<file path="src/rtl/eth_frame_gen.sv">
// Ethernet frame generator: MAC header, length field and incrementing payload
// per calculator slice, with an inter-frame gap between frames.
module eth_frame_gen #(
  parameter logic [47:0] DEST_MAC   = 48'hDA0102030405,
  parameter logic [47:0] SRC_MAC    = 48'h5A0102030405,
  parameter int          IFG_CYCLES = 12
) (
  input  logic        clk,
  input  logic        rst_n,
  input  logic        start,
  input  logic [15:0] number_of_bytes,
  input  logic [15:0] payload_len,
  input  logic        remain_zero,
  output logic        payload_en,
  output logic        payload_cal,
  output logic [7:0]  m_axis_tdata,
  output logic        m_axis_tvalid,
  input  logic        m_axis_tready,
  output logic        m_axis_tlast,
  output logic        busy,
  output logic        done,
  output logic [15:0] frame_count
);

  localparam int IW = $clog2(IFG_CYCLES + 2);

  typedef enum logic [1:0] {
    IDLE,
    HDR,
    PAY,
    IFG
  } state_t;

  state_t        state;
  logic [15:0]   frame_len;
  logic [15:0]   pay_idx;
  logic [3:0]    hdr_idx;
  logic [IW-1:0] ifg_cnt;
  logic          last_frame;

  logic          pay_last;
  logic [111:0]  hdr_vec;
  logic [111:0]  hdr_sh;
  logic [7:0]    hdr_byte;

  assign pay_last = (pay_idx == frame_len - 16'd1);

  // Header bytes go out MSB first, so shift the selected byte to the top.
  assign hdr_vec  = {DEST_MAC, SRC_MAC, frame_len};
  assign hdr_sh   = hdr_vec << {hdr_idx, 3'b000};
  assign hdr_byte = hdr_sh[111:104];

  assign m_axis_tvalid = (state == HDR) || (state == PAY);
  assign m_axis_tlast  = (state == PAY) && pay_last;
  assign busy          = (state != IDLE);

  always_comb begin
    m_axis_tdata = 8'h00;
    unique case (1'b1)
      state == HDR: m_axis_tdata = hdr_byte;
      state == PAY: m_axis_tdata = pay_idx[7:0];
      default:      m_axis_tdata = 8'h00;
    endcase
  end

  assign payload_en  = (state == IDLE) && start &&
                       (number_of_bytes != 16'd0);
  assign payload_cal = (state == PAY) && m_axis_tready && pay_last;

  always_ff @(posedge clk) begin
    if (!rst_n) begin
      state       <= IDLE;
      frame_len   <= 16'd0;
      pay_idx     <= 16'd0;
      hdr_idx     <= 4'd0;
      ifg_cnt     <= '0;
      last_frame  <= 1'b0;
      done        <= 1'b0;
      frame_count <= 16'd0;
    end else begin
      done <= 1'b0;
      unique case (state)
        IDLE: begin
          if (payload_en) begin
            state       <= HDR;
            hdr_idx     <= 4'd0;
            frame_count <= 16'd0;
          end
        end
        HDR: begin
          // The calculator output settles after the load/advance edge,
          // so latch it while the first header byte is on the bus.
          if (hdr_idx == 4'd0) begin
            frame_len <= (payload_len == 16'd0) ? 16'd1 : payload_len;
          end
          if (m_axis_tready) begin
            if (hdr_idx == 4'd13) begin
              state   <= PAY;
              pay_idx <= 16'd0;
            end else begin
              hdr_idx <= hdr_idx + 4'd1;
            end
          end
        end
        PAY: begin
          if (m_axis_tready) begin
            if (pay_last) begin
              frame_count <= frame_count + 16'd1;
              last_frame  <= remain_zero;
              ifg_cnt     <= '0;
              if (IFG_CYCLES != 0) begin
                state <= IFG;
              end else if (remain_zero) begin
                state <= IDLE;
                done  <= 1'b1;
              end else begin
                state   <= HDR;
                hdr_idx <= 4'd0;
              end
            end else begin
              pay_idx <= pay_idx + 16'd1;
            end
          end
        end
        IFG: begin
          if (ifg_cnt == IW'(IFG_CYCLES - 1)) begin
            if (last_frame) begin
              state <= IDLE;
              done  <= 1'b1;
            end else begin
              state   <= HDR;
              hdr_idx <= 4'd0;
            end
          end else begin
            ifg_cnt <= ifg_cnt + 1'b1;
          end
        end
      endcase
    end
  end

endmodule
</file>
<file path="config.mk">
export PLATFORM = ihp-sg13g2
export DESIGN_NAME = eth_frame_gen
export DESIGN_NICKNAME = d
export VERILOG_FILES = /design/src/rtl/eth_frame_gen.sv
export SDC_FILE = /design/constraint.sdc
export NUM_CORES = 1
export LEC_CHECK = 0
export BUFFER_PORTS_ARGS = -buffer_cell sg13g2_buf_2
export CAP_MARGIN = 20
export CORE_ASPECT_RATIO = 0.7
export CORE_UTILIZATION = 60
export CTS_BUF_LIST = sg13g2_buf_4 sg13g2_buf_8 sg13g2_buf_16
export DETAILED_ROUTE_END_ITERATION = 7
export PLACE_DENSITY = 0.85
export SLEW_MARGIN = 10
export SYNTH_ARGS = -nofsm -noshare
export SYNTH_HDL_FRONTEND = slang
export SYNTH_SLANG_ARGS = --single-unit
</file>
<file path="constraint.sdc">
create_clock -name clk -period 3.6 [get_ports clk]
set_input_delay 0.72 -clock clk [delete_from_list [all_inputs] [get_ports clk]]
set_output_delay 0.72 -clock clk [all_outputs]
set_load 0.05 [all_outputs]
</file>
==> qor.yml, run 1 <==
pwr:
  pwr-share-clk_pct: 44.7
  p_sw_uw: 414
  p_seq_share_pct: 45.3
  combPwrFrac_pct: 9.9
  p_leak_nw: 238
  internal_power_mw: 1.69
  p_per_area_nw_per_um2: 229
  swShare_pct: 19.6
  vdd_drop_max_uv: 3650
global_routing:
  antenna_found_initial: 0
  grt_start_max_net_pins: 17
  grt_usage_pct: 10.7
  grt_pass1_vias: 4222
  grt_pass1_wl_um: 26800
  gr-total-overflow: 0
clocking:
  clock_sinks: 60
  cts_buffer_depth: 2
  hold_buffers: 0
  ctsResizeCount: 0
  postCtsSetupRepairBufs: 0
  numCtsBuffers: 17
  insertion_delay_ns: 0.46
  cts.reportedPaths.clkPinSlew_ns: 0.03
  clock-root-buffer: "buf_4"
  htreeDepth: 4
  cts_tree: "built"
synthesis:
  seq_area_frac_synth_pct: 38.4
  synth_area_um2: 7660
  ys_types: 36
  yosysWarningCount: 1
  syn_avg_cell_area_um2: 13.8
  ys_ff_latch: 60
  synth_cells: 556
layout:
  final_cell_mix: "66 x buf_2, 60 x dfrbpq_1, 60 x tiehi"
  multi_input_area_um2: 4040
  synthToLayoutAreaGrowth_pct: 20.3
  final_design_area_no_fill_um2: 9220
  seq_area_um2: 2940
  final_common_cell: "buf_2"
  drive_gt1_share_pct: 13.0
  fillers: 566
  num_antenna_cells: 0
  nNetsFinal: 719
floorplanning:
  fp.dieH_um: 130
  taps: 0
  die_w_um: 170
  start_util_pct: 62.8
  coreArea_um2: 12200
  ioPinCount: 67
  row_count: 24
  die_area_um2: 22000
place:
  gp_congestion: 0.489
  place_area_um2: 8460
  dp_hpwl_um: 13300
  port_buffers: 66
sta:
  rsz0062_at_grt: "false"
  setup_viol: 0
  fin_skew_ns: 0.00755
  min_period_over_period_pct: 93.4
  fin_tns_setup_ns: 0
  fmax_mhz: 297
  maxSlewHeadroom_pct: 82.6
  fin_crit_ns: 3.36
  maxSlewViolCount: 0
  worst_slew_pin_slew_ns: 0.437
  finalHoldViolCount: 0
  drv_fanout: 1
drt:
  wl_per_cell_um: 25.0
  ant_nets: 0
  drt-total-wl_um: 17100
  first_pass_iters: 4
  wl_metal3_um: 7590
  vias: 4365
  vias_per_cell: 6.38
  wl_metal2_um: 8420
  drc: 0
  wl_metal4_um: 1060
  dr.first_iter.drc_count: 355
min_path:
  hp-class: "reg2reg"
critical_path:
  r2r-start: "frame_len[0]"
  required_ns: 2.88
  regToRegSetupSlack_ns: 0.96
  reg2reg_to: "frame_count[3]"
  endpoint: "payload_cal"
  worstSetupPathType: "reg2out"
  startpoint_type: "flip-flop"
  crit_arrival_ns: 2.64
  worstPathMaxFanout: 8
  critPathCaptureType: "output pin"
  critPathLaunch: "frame_len[0]"
  rr_worst_depth: 10
status:
  violations: "fanout limit"
  status: "finished, violations left"
flow_run:
  drv_cap: 0
==> worst max-delay path, stage by stage (launching register included) <==
cell	delay [ns]
dfrbpq_1	0.25
nor4_2	0.41
nand4_1	0.30
nor4_1	0.21
a221oi_1	0.11
nor3_2	0.29
nand3_1	0.33
inv_1	0.11
buf_2	0.17
==> logic make-up (layout without fill, tap and decap cells) <==
kind of cell | after synthesis | count (layout) | synth area share [%]
buffers and inverters | 90 | 159 | 8.86
other | 1 | 60 | 0.0948
xor gates and xnor gates | 14 | 14 | 2.65
muxes | 11 | 11 | 2.61
DFF | 60 | 60 | 38.4
and+or+nand+nor | 256 | 256 | 31.2
AOI/OAI and AO/OA | 124 | 124 | 16.3
==> layer usage <==
layer	GRT usage, %	part of all wire (%)	vias to the layer above
Metal5	0	0.088	-
Metal4	0.647	6.2	2
Metal3	16.8	44	204
Metal2	26.9	49	1976
Metal1	-	-	2183
==> worst min-delay path by stage <==
stage	start	to	slack [ns]	cells after the start
final	hdr_idx[1]	hdr_idx[1]	0.32	2
after global routing	ifg_cnt[1]	ifg_cnt[1]	0.35	2
after CTS	hdr_idx[1]	hdr_idx[1]	0.32	2
after detailed placement	hdr_idx[1]	hdr_idx[1]	0.31	2
after global placement	ifg_cnt[1]	ifg_cnt[1]	0.31	2
after floorplan	last_frame	done	0.28	1
==> flip-flops by register name (all words and copies together), names as in the netlist <==
| register | cells |
|---|---|
| ifg_cnt | 4 |
| pay_idx | 16 |
| state | 2 |
| done | 1 |
| hdr_idx | 4 |
| last_frame | 1 |
| frame_count | 16 |
| frame_len | 16 |
==> area by class of cell <==
type	count	share of cell area, %
clock buffers	17	8.03
multi-input cells	405	43.8
clock inverters	4	0.236
repair buffers	97	8.94
flip-flops and latches	60	31.9
inverters	41	2.42
tie cells	60	4.72
==> Yosys cell counts <==
cell | number | area (um^2)
or3_1 | 6 | 76.2
nand2b_1 | 22 | 200
tiehi | 1 | 7.26
dfrbpq_1 | 60 | 2940
nor4_2 | 2 | 43.5
nor4_1 | 21 | 229
a21o_1 | 14 | 178
or2_1 | 3 | 27.2
mux2_1 | 11 | 200
nor3_2 | 1 | 16.3
buf_4 | 1 | 14.5
nand4_1 | 17 | 185
or4_1 | 6 | 87.1
o21ai_1 | 32 | 290
xor2_1 | 3 | 43.5
and3_1 | 6 | 76.2
nand3_1 | 42 | 381
nor2b_1 | 8 | 72.6
nand2_1 | 52 | 377
nor2_1 | 35 | 254
a21oi_1 | 49 | 445
a221oi_1 | 4 | 58.1
nand3b_1 | 5 | 63.5
buf_2 | 3 | 27.2
nor2_2 | 1 | 10.9
and2_1 | 15 | 136
xnor2_1 | 11 | 160
inv_1 | 41 | 223
nand2_2 | 1 | 10.9
buf_8 | 3 | 70.8
buf_1 | 41 | 298
a22oi_1 | 24 | 260
buf_16 | 1 | 45.4
nor3_1 | 9 | 81.6
and4_1 | 4 | 58.1
a21oi_2 | 1 | 14.5
==> power groups by stage <==
stage | combinational, mW | sequential, mW | clock, mW
after floorplan | 0.147 | 0.969 | 0
after global placement | 0.195 | 0.963 | 0
after detailed placement | 0.203 | 0.965 | 0
after CTS | 0.205 | 0.955 | 0.949
after global routing | 0.226 | 0.958 | 0.987
final | 0.210 | 0.956 | 0.943
==> through the flow <==
stage | utilization, % | hold slack [ns] | worst slack [ns] | power [mW] | cells
detailed placement | 69.4 | 0.309 | 0.800 | 1.17 | 663
global placement | 69.4 | 0.308 | 0.996 | 1.16 | 663
CTS | 75.6 | 0.318 | 0.314 | 2.11 | 684
finish | 75.6 | 0.319 | 0.236 | 2.11 | 684
floorplan | - | 0.284 | 1.16 | 1.12 | 615
global route | 75.6 | 0.350 | 0.0737 | 2.17 | 684
Note: power is estimated with default switching activity, not from simulation.
==> run 2, diff against run 1 <==
ABC_AREA = 1   (was default)
==> run 2 against run 1 <==
Effect of this change:
- the run still ends with fanout limit unresolved
- largest cell class unchanged
- worst setup slack gained 0.12 ns
- critical path depth grew 5
- clock skew grew 0.0063 ns
- die area grew 0.83%
- power grew 76%
- hold slack lost 0.0090 ns
- synthesized area grew 1.1%
- highest routed layer unchanged
==> qor.yml, run 2 <==
critical_path:
  worstSetupPathType: "reg2out"
  r2r-start: "frame_len[1]"
  regToRegSetupSlack_ns: 0.99
  required_ns: 2.88
  crit_arrival_ns: 2.52
  critPathLaunch: "frame_len[1]"
  reg2reg_to: "frame_count[1]"
  rr_worst_depth: 14
  startpoint_type: "flip-flop"
  worstPathMaxFanout: 4
  critPathCaptureType: "output pin"
min_path:
  hold_end: "pay_idx[14]"
  hold_depth: 2
  min_from: "pay_idx[14]"
  hp-class: "reg2reg"
place:
  port_buffers: 66
  dp_hpwl_um: 12800
  gp_congestion: 0.607
global_routing:
  grt_pass1_vias: 4395
  antenna_found_initial: 0
  grt_start_max_net_pins: 17
  grt_pass1_wl_um: 27100
  grt_usage_pct: 10.4
  gr-total-overflow: 0
synthesis:
  yosysWarningCount: 1
  synth.area.top_cells: "dfrbpq_1 38%, nand2_1 12%, a21oi_1 6.4%, nor2_1 6.1%, inv_1 5.5%"
  yosys_most_used_dff: "dfrbpq_1"
  synth_largest_area_cell: "dfrbpq_1"
  ys_types: 32
  synth_most_common_cell: "nand2_1"
  synth_area_um2: 7740
  syn_avg_cell_area_um2: 12.6
  synth_cells: 617
  ys_ff_latch: 60
  synth_commonest_cells: "127 x nand2_1, 78 x inv_1, 65 x nor2_1"
  seq_area_frac_synth_pct: 38.0
  synth_top_area_share_pct: 38.0
floorplanning:
  coreArea_um2: 12300
  ioPinCount: 67
  row_count: 24
  taps: 0
  fp.dieH_um: 130
  die_area_um2: 22200
  die_w_um: 171
  start_util_pct: 63.1
drt:
  ant_nets: 0
  drc: 0
  first_pass_iters: 5
  drt-total-wl_um: 16500
  wl_per_cell_um: 21.6
  vias: 4408
  vias_per_cell: 5.76
  dr.first_iter.drc_count: 371
clocking:
  cts_buffer_depth: 2
  cts.reportedPaths.clkPinSlew_ns: 0.03
  hold_buffers: 0
  htreeDepth: 4
  numCtsBuffers: 17
  cts_tree: "built"
  clock-root-buffer: "buf_4"
  postCtsSetupRepairBufs: 0
  clock_sinks: 60
  insertion_delay_ns: 0.46
  ctsResizeCount: 0
sta:
  fin_tns_setup_ns: 0
  setup_viol: 0
  maxSlewViolCount: 0
  worst_slew_pin_slew_ns: 0.336
  rsz0062_at_grt: "false"
  holdWs_ns: 0.310
  drv_fanout: 1
  maxSlewHeadroom_pct: 86.6
  fin_crit_ns: 3.24
  fin_skew_ns: 0.0139
  fmax_mhz: 309
  finalHoldViolCount: 0
  min_period_over_period_pct: 90.0
layout:
  final_cell_mix: "127 x nand2_1, 82 x inv_1, 66 x buf_2"
  drive_gt1_share_pct: 17.1
  final_common_cell: "nand2_1"
  multi_input_area_um2: 4000
  num_antenna_cells: 0
  synthToLayoutAreaGrowth_pct: 21.5
  reg_top3: "frame_count (16), frame_len (16), pay_idx (16)"
  nNetsFinal: 800
  seq_area_um2: 2940
  fillers: 580
flow_run:
  drv_cap: 0
status:
  status: "finished, violations left"
  violations: "fanout limit"
pwr:
  p_leak_nw: 234
  vdd_drop_max_uv: 4800
  p_per_area_nw_per_um2: 395
run 2: cell types whose count changed after synthesis, sizes merged, moves of 14 or more:
cell / delta
nor2: +36
nor2b: +14
buf: -21
and2: -14
nor4: -16
inv: +40
a22oi: -23
nand2: +91
nand2b: -14
run 2: metrics by stage:
step           utilization [%]  power (mW)  worst slack (ns)  area, um^2  instances
6_report                  76.6        3.71             0.360        9410        765
5_1_grt                   76.6        3.93            0.0992        9410        765
4_1_cts                   76.6        3.71             0.363        9410        765
3_5_place_dp              70.4        2.75             0.898        8640        744
3_3_place_gp              70.4        2.70              1.02        8640        744
2_1_floorplan                -        2.48              1.27        8170        676
run 2: cells by family after synthesis:
family | after synthesis | share of synthesized area (%)
flops | 60 | 38.0
simple gates | 333 | 37.0
buf+inv | 109 | 10.3
other cells | 1 | 0.0937
compound gates | 102 | 12.4
xor+xnor | 12 | 2.25
run 2: worst max-delay path by stage:
stage,to,slack (ns),cells past startpoint
2_1_floorplan,payload_cal,1.27,12
3_3_place_gp,payload_cal,1.02,13
3_5_place_dp,payload_cal,0.90,13
4_1_cts,payload_cal,0.36,13
5_1_grt,payload_cal,0.1,13
6_report,payload_cal,0.36,13
run 2: area by class of cell:
| cell class | count | area share (%) |
|---|---|---|
| clock inverters | 4 | 0.231 |
| flip-flops and latches | 60 | 31.3 |
| tie cells | 60 | 4.63 |
| clock buffers | 17 | 7.87 |
| multi-input cells | 447 | 42.5 |
| inverters | 81 | 4.82 |
| repair buffers | 96 | 8.68 |
run 2: power breakdown:
group | internal, mW | switching, mW
clock | 0.682 | 0.253
sequential | 1.16 | 0.107
combinational | 0.546 | 0.964
run 2: per-layer routing:
metal   wire [um]  track usage [%]
Metal2       8310             25.9
Metal3       7380             16.6
Metal4        805                0
Metal5         12                0
run 2: critical path, cell delays in order (launching register included):
cell and delay, ns:
dfrbpq_1 0.21, nor2_2 0.11, nand4_1 0.24, nor3_2 0.18
nand4_1 0.27, nor3_2 0.13, nand4_1 0.20, xor2_1 0.15
a21oi_2 0.10, nand2_2 0.10, inv_1 0.05, nand2_1 0.09
inv_1 0.08, buf_2 0.16
==> run 3, diff against run 2 <==
--- a/config.mk
+++ b/config.mk
@@ -15,3 +15,3 @@
 export PLACE_DENSITY = 0.85
-export SLEW_MARGIN = 10
+export SLEW_MARGIN = 20
 export SYNTH_ARGS = -nofsm -noshare
==> constraint.sdc (replaced) <==
create_clock -name clk -period 3.6 [get_ports clk]
set_input_delay 0.36 -clock clk [delete_from_list [all_inputs] [get_ports clk]]
set_output_delay 0.36 -clock clk [all_outputs]
set_load 0.05 [all_outputs]
==> run 3 against run 2 <==
Effect of this change:
- the flow still finishes with violations (fanout limit)
- largest cell class unchanged
- clock skew decreased by 0.0076 ns
- flip-flop and latch count stayed put
- global-route usage increased by 0.075 points
- worst setup slack better by 0.34 ns
- highest routed layer unchanged
==> qor.yml, run 3 (synthesis results as in run 2) <==
critical_path:
  required_ns: 3.24
  worstSetupPathType: "reg2out"
  startpoint_type: "flip-flop"
  slowest_stage: "nand4_1"
  crit_buf_inv: 3
  crit_arrival_ns: 2.54
  cp_common_cell: "nand4_1"
  rr_worst_depth: 15
  reg2reg_to: "frame_count[4]"
  critPathCaptureType: "output pin"
  cp_cell_sequence: "nor2_2 > nand4_1 > nor3_2 > nand4_1 > nor3_2 > nand4_1 > xor2_1 > a21oi_2 > nand2_2 > inv_1 > nand2_1 > inv_1 > buf_2"
  regToRegSetupSlack_ns: 0.91
  worstPathMaxFanout: 4
  cpPeakStageDelay_ns: 0.26
  r2r-start: "frame_len[0]"
  crit_family: "simple AND/OR/NAND/NOR gates"
clocking:
  clock-root-buffer: "buf_4"
  htreeDepth: 4
  ctsResizeCount: 0
  cts_buffer_depth: 2
  postCtsSetupRepairBufs: 0
  numCtsBuffers: 17
  insertion_delay_ns: 0.46
  cts_tree: "built"
  clock_sinks: 60
  cts.reportedPaths.clkPinSlew_ns: 0.03
  hold_buffers: 0
sta:
  fin_ws_ns: 0.699
  holdWs_ns: 0.103
  maxSlewHeadroom_pct: 86.2
  rsz0062_at_grt: "false"
  maxSlewViolCount: 0
  setup_viol: 0
  fin_skew_ns: 0.00633
  drv_fanout: 1
  fmax_mhz: 345
  min_period_over_period_pct: 80.6
  finalHoldViolCount: 0
  fin_tns_setup_ns: 0
  fin_crit_ns: 2.90
  worst_slew_pin_slew_ns: 0.346
drt:
  drc: 0
  first_pass_iters: 4
  dr.first_iter.drc_count: 305
  vias_per_cell: 5.84
  ant_nets: 0
  vias: 4457
  wl_per_cell_um: 22.1
  drt-total-wl_um: 16900
floorplanning:
  coreArea_um2: 12300
  taps: 0
  fp.dieH_um: 130
  die_w_um: 171
  ioPinCount: 67
  start_util_pct: 63.1
  row_count: 24
  die_area_um2: 22200
layout:
  multi_input_area_um2: 4000
  synthToLayoutAreaGrowth_pct: 21.3
  num_antenna_cells: 0
  fillers: 554
  seq_area_um2: 2940
  reg_top3: "frame_count (16), frame_len (16), pay_idx (16)"
  nNetsFinal: 798
  final_common_cell: "nand2_1"
  final_cell_mix: "127 x nand2_1, 82 x inv_1, 66 x buf_2"
  drive_gt1_share_pct: 17.2
global_routing:
  grt_pass1_wl_um: 27200
  grt_start_max_net_pins: 17
  gr-total-overflow: 0
  grt_pass1_vias: 4447
  grt_usage_pct: 10.5
  antenna_found_initial: 0
place:
  gp_congestion: 0.598
  dp_hpwl_um: 13400
  port_buffers: 66
  preCtsSetupSlack_ns: 1.05
status:
  status: "finished, violations left"
  violations: "fanout limit"
pwr:
  p_leak_nw: 239
  vdd_drop_max_uv: 14000
  p_per_area_nw_per_um2: 396
min_path:
  min_from: "remain_zero"
  hp-class: "in2reg"
  hold_depth: 3
  hold_end: "last_frame"
flow_run:
  drv_cap: 0
[run 3: cell types whose count changed in the layout (fill, tap and decap cells not counted), sizes merged]
| cell | delta |
|---|---|
| buf | -2 |
[run 3: power breakdown]
group          total [mW]  internal (mW)  switching, mW
Sequential           1.27           1.16          0.109
Clock               0.934          0.681          0.252
Combinational        1.52          0.545          0.974
Total                3.72           2.39           1.34
[run 3: worst min-delay path, cell delays in order]
cell and delay, ns:
buf_2 0.06, nor2_1 0.06, nor3_1 0.04
[run 3: layout make-up]
class,instances,area share [%]
inverters,81,4.83
repair buffers,94,8.54
multi-input cells,447,42.6
flip-flops and latches,60,31.3
clock buffers,17,7.88
clock inverters,4,0.232
tie cells,60,4.64
[run 3: worst max-delay path by stage]
stage	startpoint	endpoint	slack, ns	cells past startpoint
2_1_floorplan	frame_count[0]	frame_count[15]	1.62	19
3_3_place_gp	frame_len[0]	frame_count[1]	1.21	15
3_5_place_dp	frame_len[0]	frame_count[1]	1.05	15
4_1_cts	frame_len[0]	payload_cal	0.72	13
5_1_grt	frame_len[1]	payload_cal	0.44	16
6_report	frame_len[0]	payload_cal	0.70	13
[run 3: routing by layer]
metal / global-route usage [%] / vias up / wire length [um]
Metal1: - / 2273 / -
Metal2: 26.2 / 1974 / 8640
Metal3: 16.6 / 204 / 7230
Metal4: 0.0998 / 6 / 957
Metal5: 0 / - / 34
[run 3: through the flow]
| stage | cells | area [um^2] | util (%) | power [mW] |
|---|---|---|---|---|
| 3_3_place_gp | 742 | 8630 | 70.3 | 2.70 |
| 2_1_floorplan | 676 | 8170 | - | 2.48 |
| 3_5_place_dp | 742 | 8630 | 70.3 | 2.76 |
| 6_report | 763 | 9390 | 76.5 | 3.72 |
| 5_1_grt | 763 | 9390 | 76.5 | 3.94 |
| 4_1_cts | 763 | 9390 | 76.5 | 3.72 |
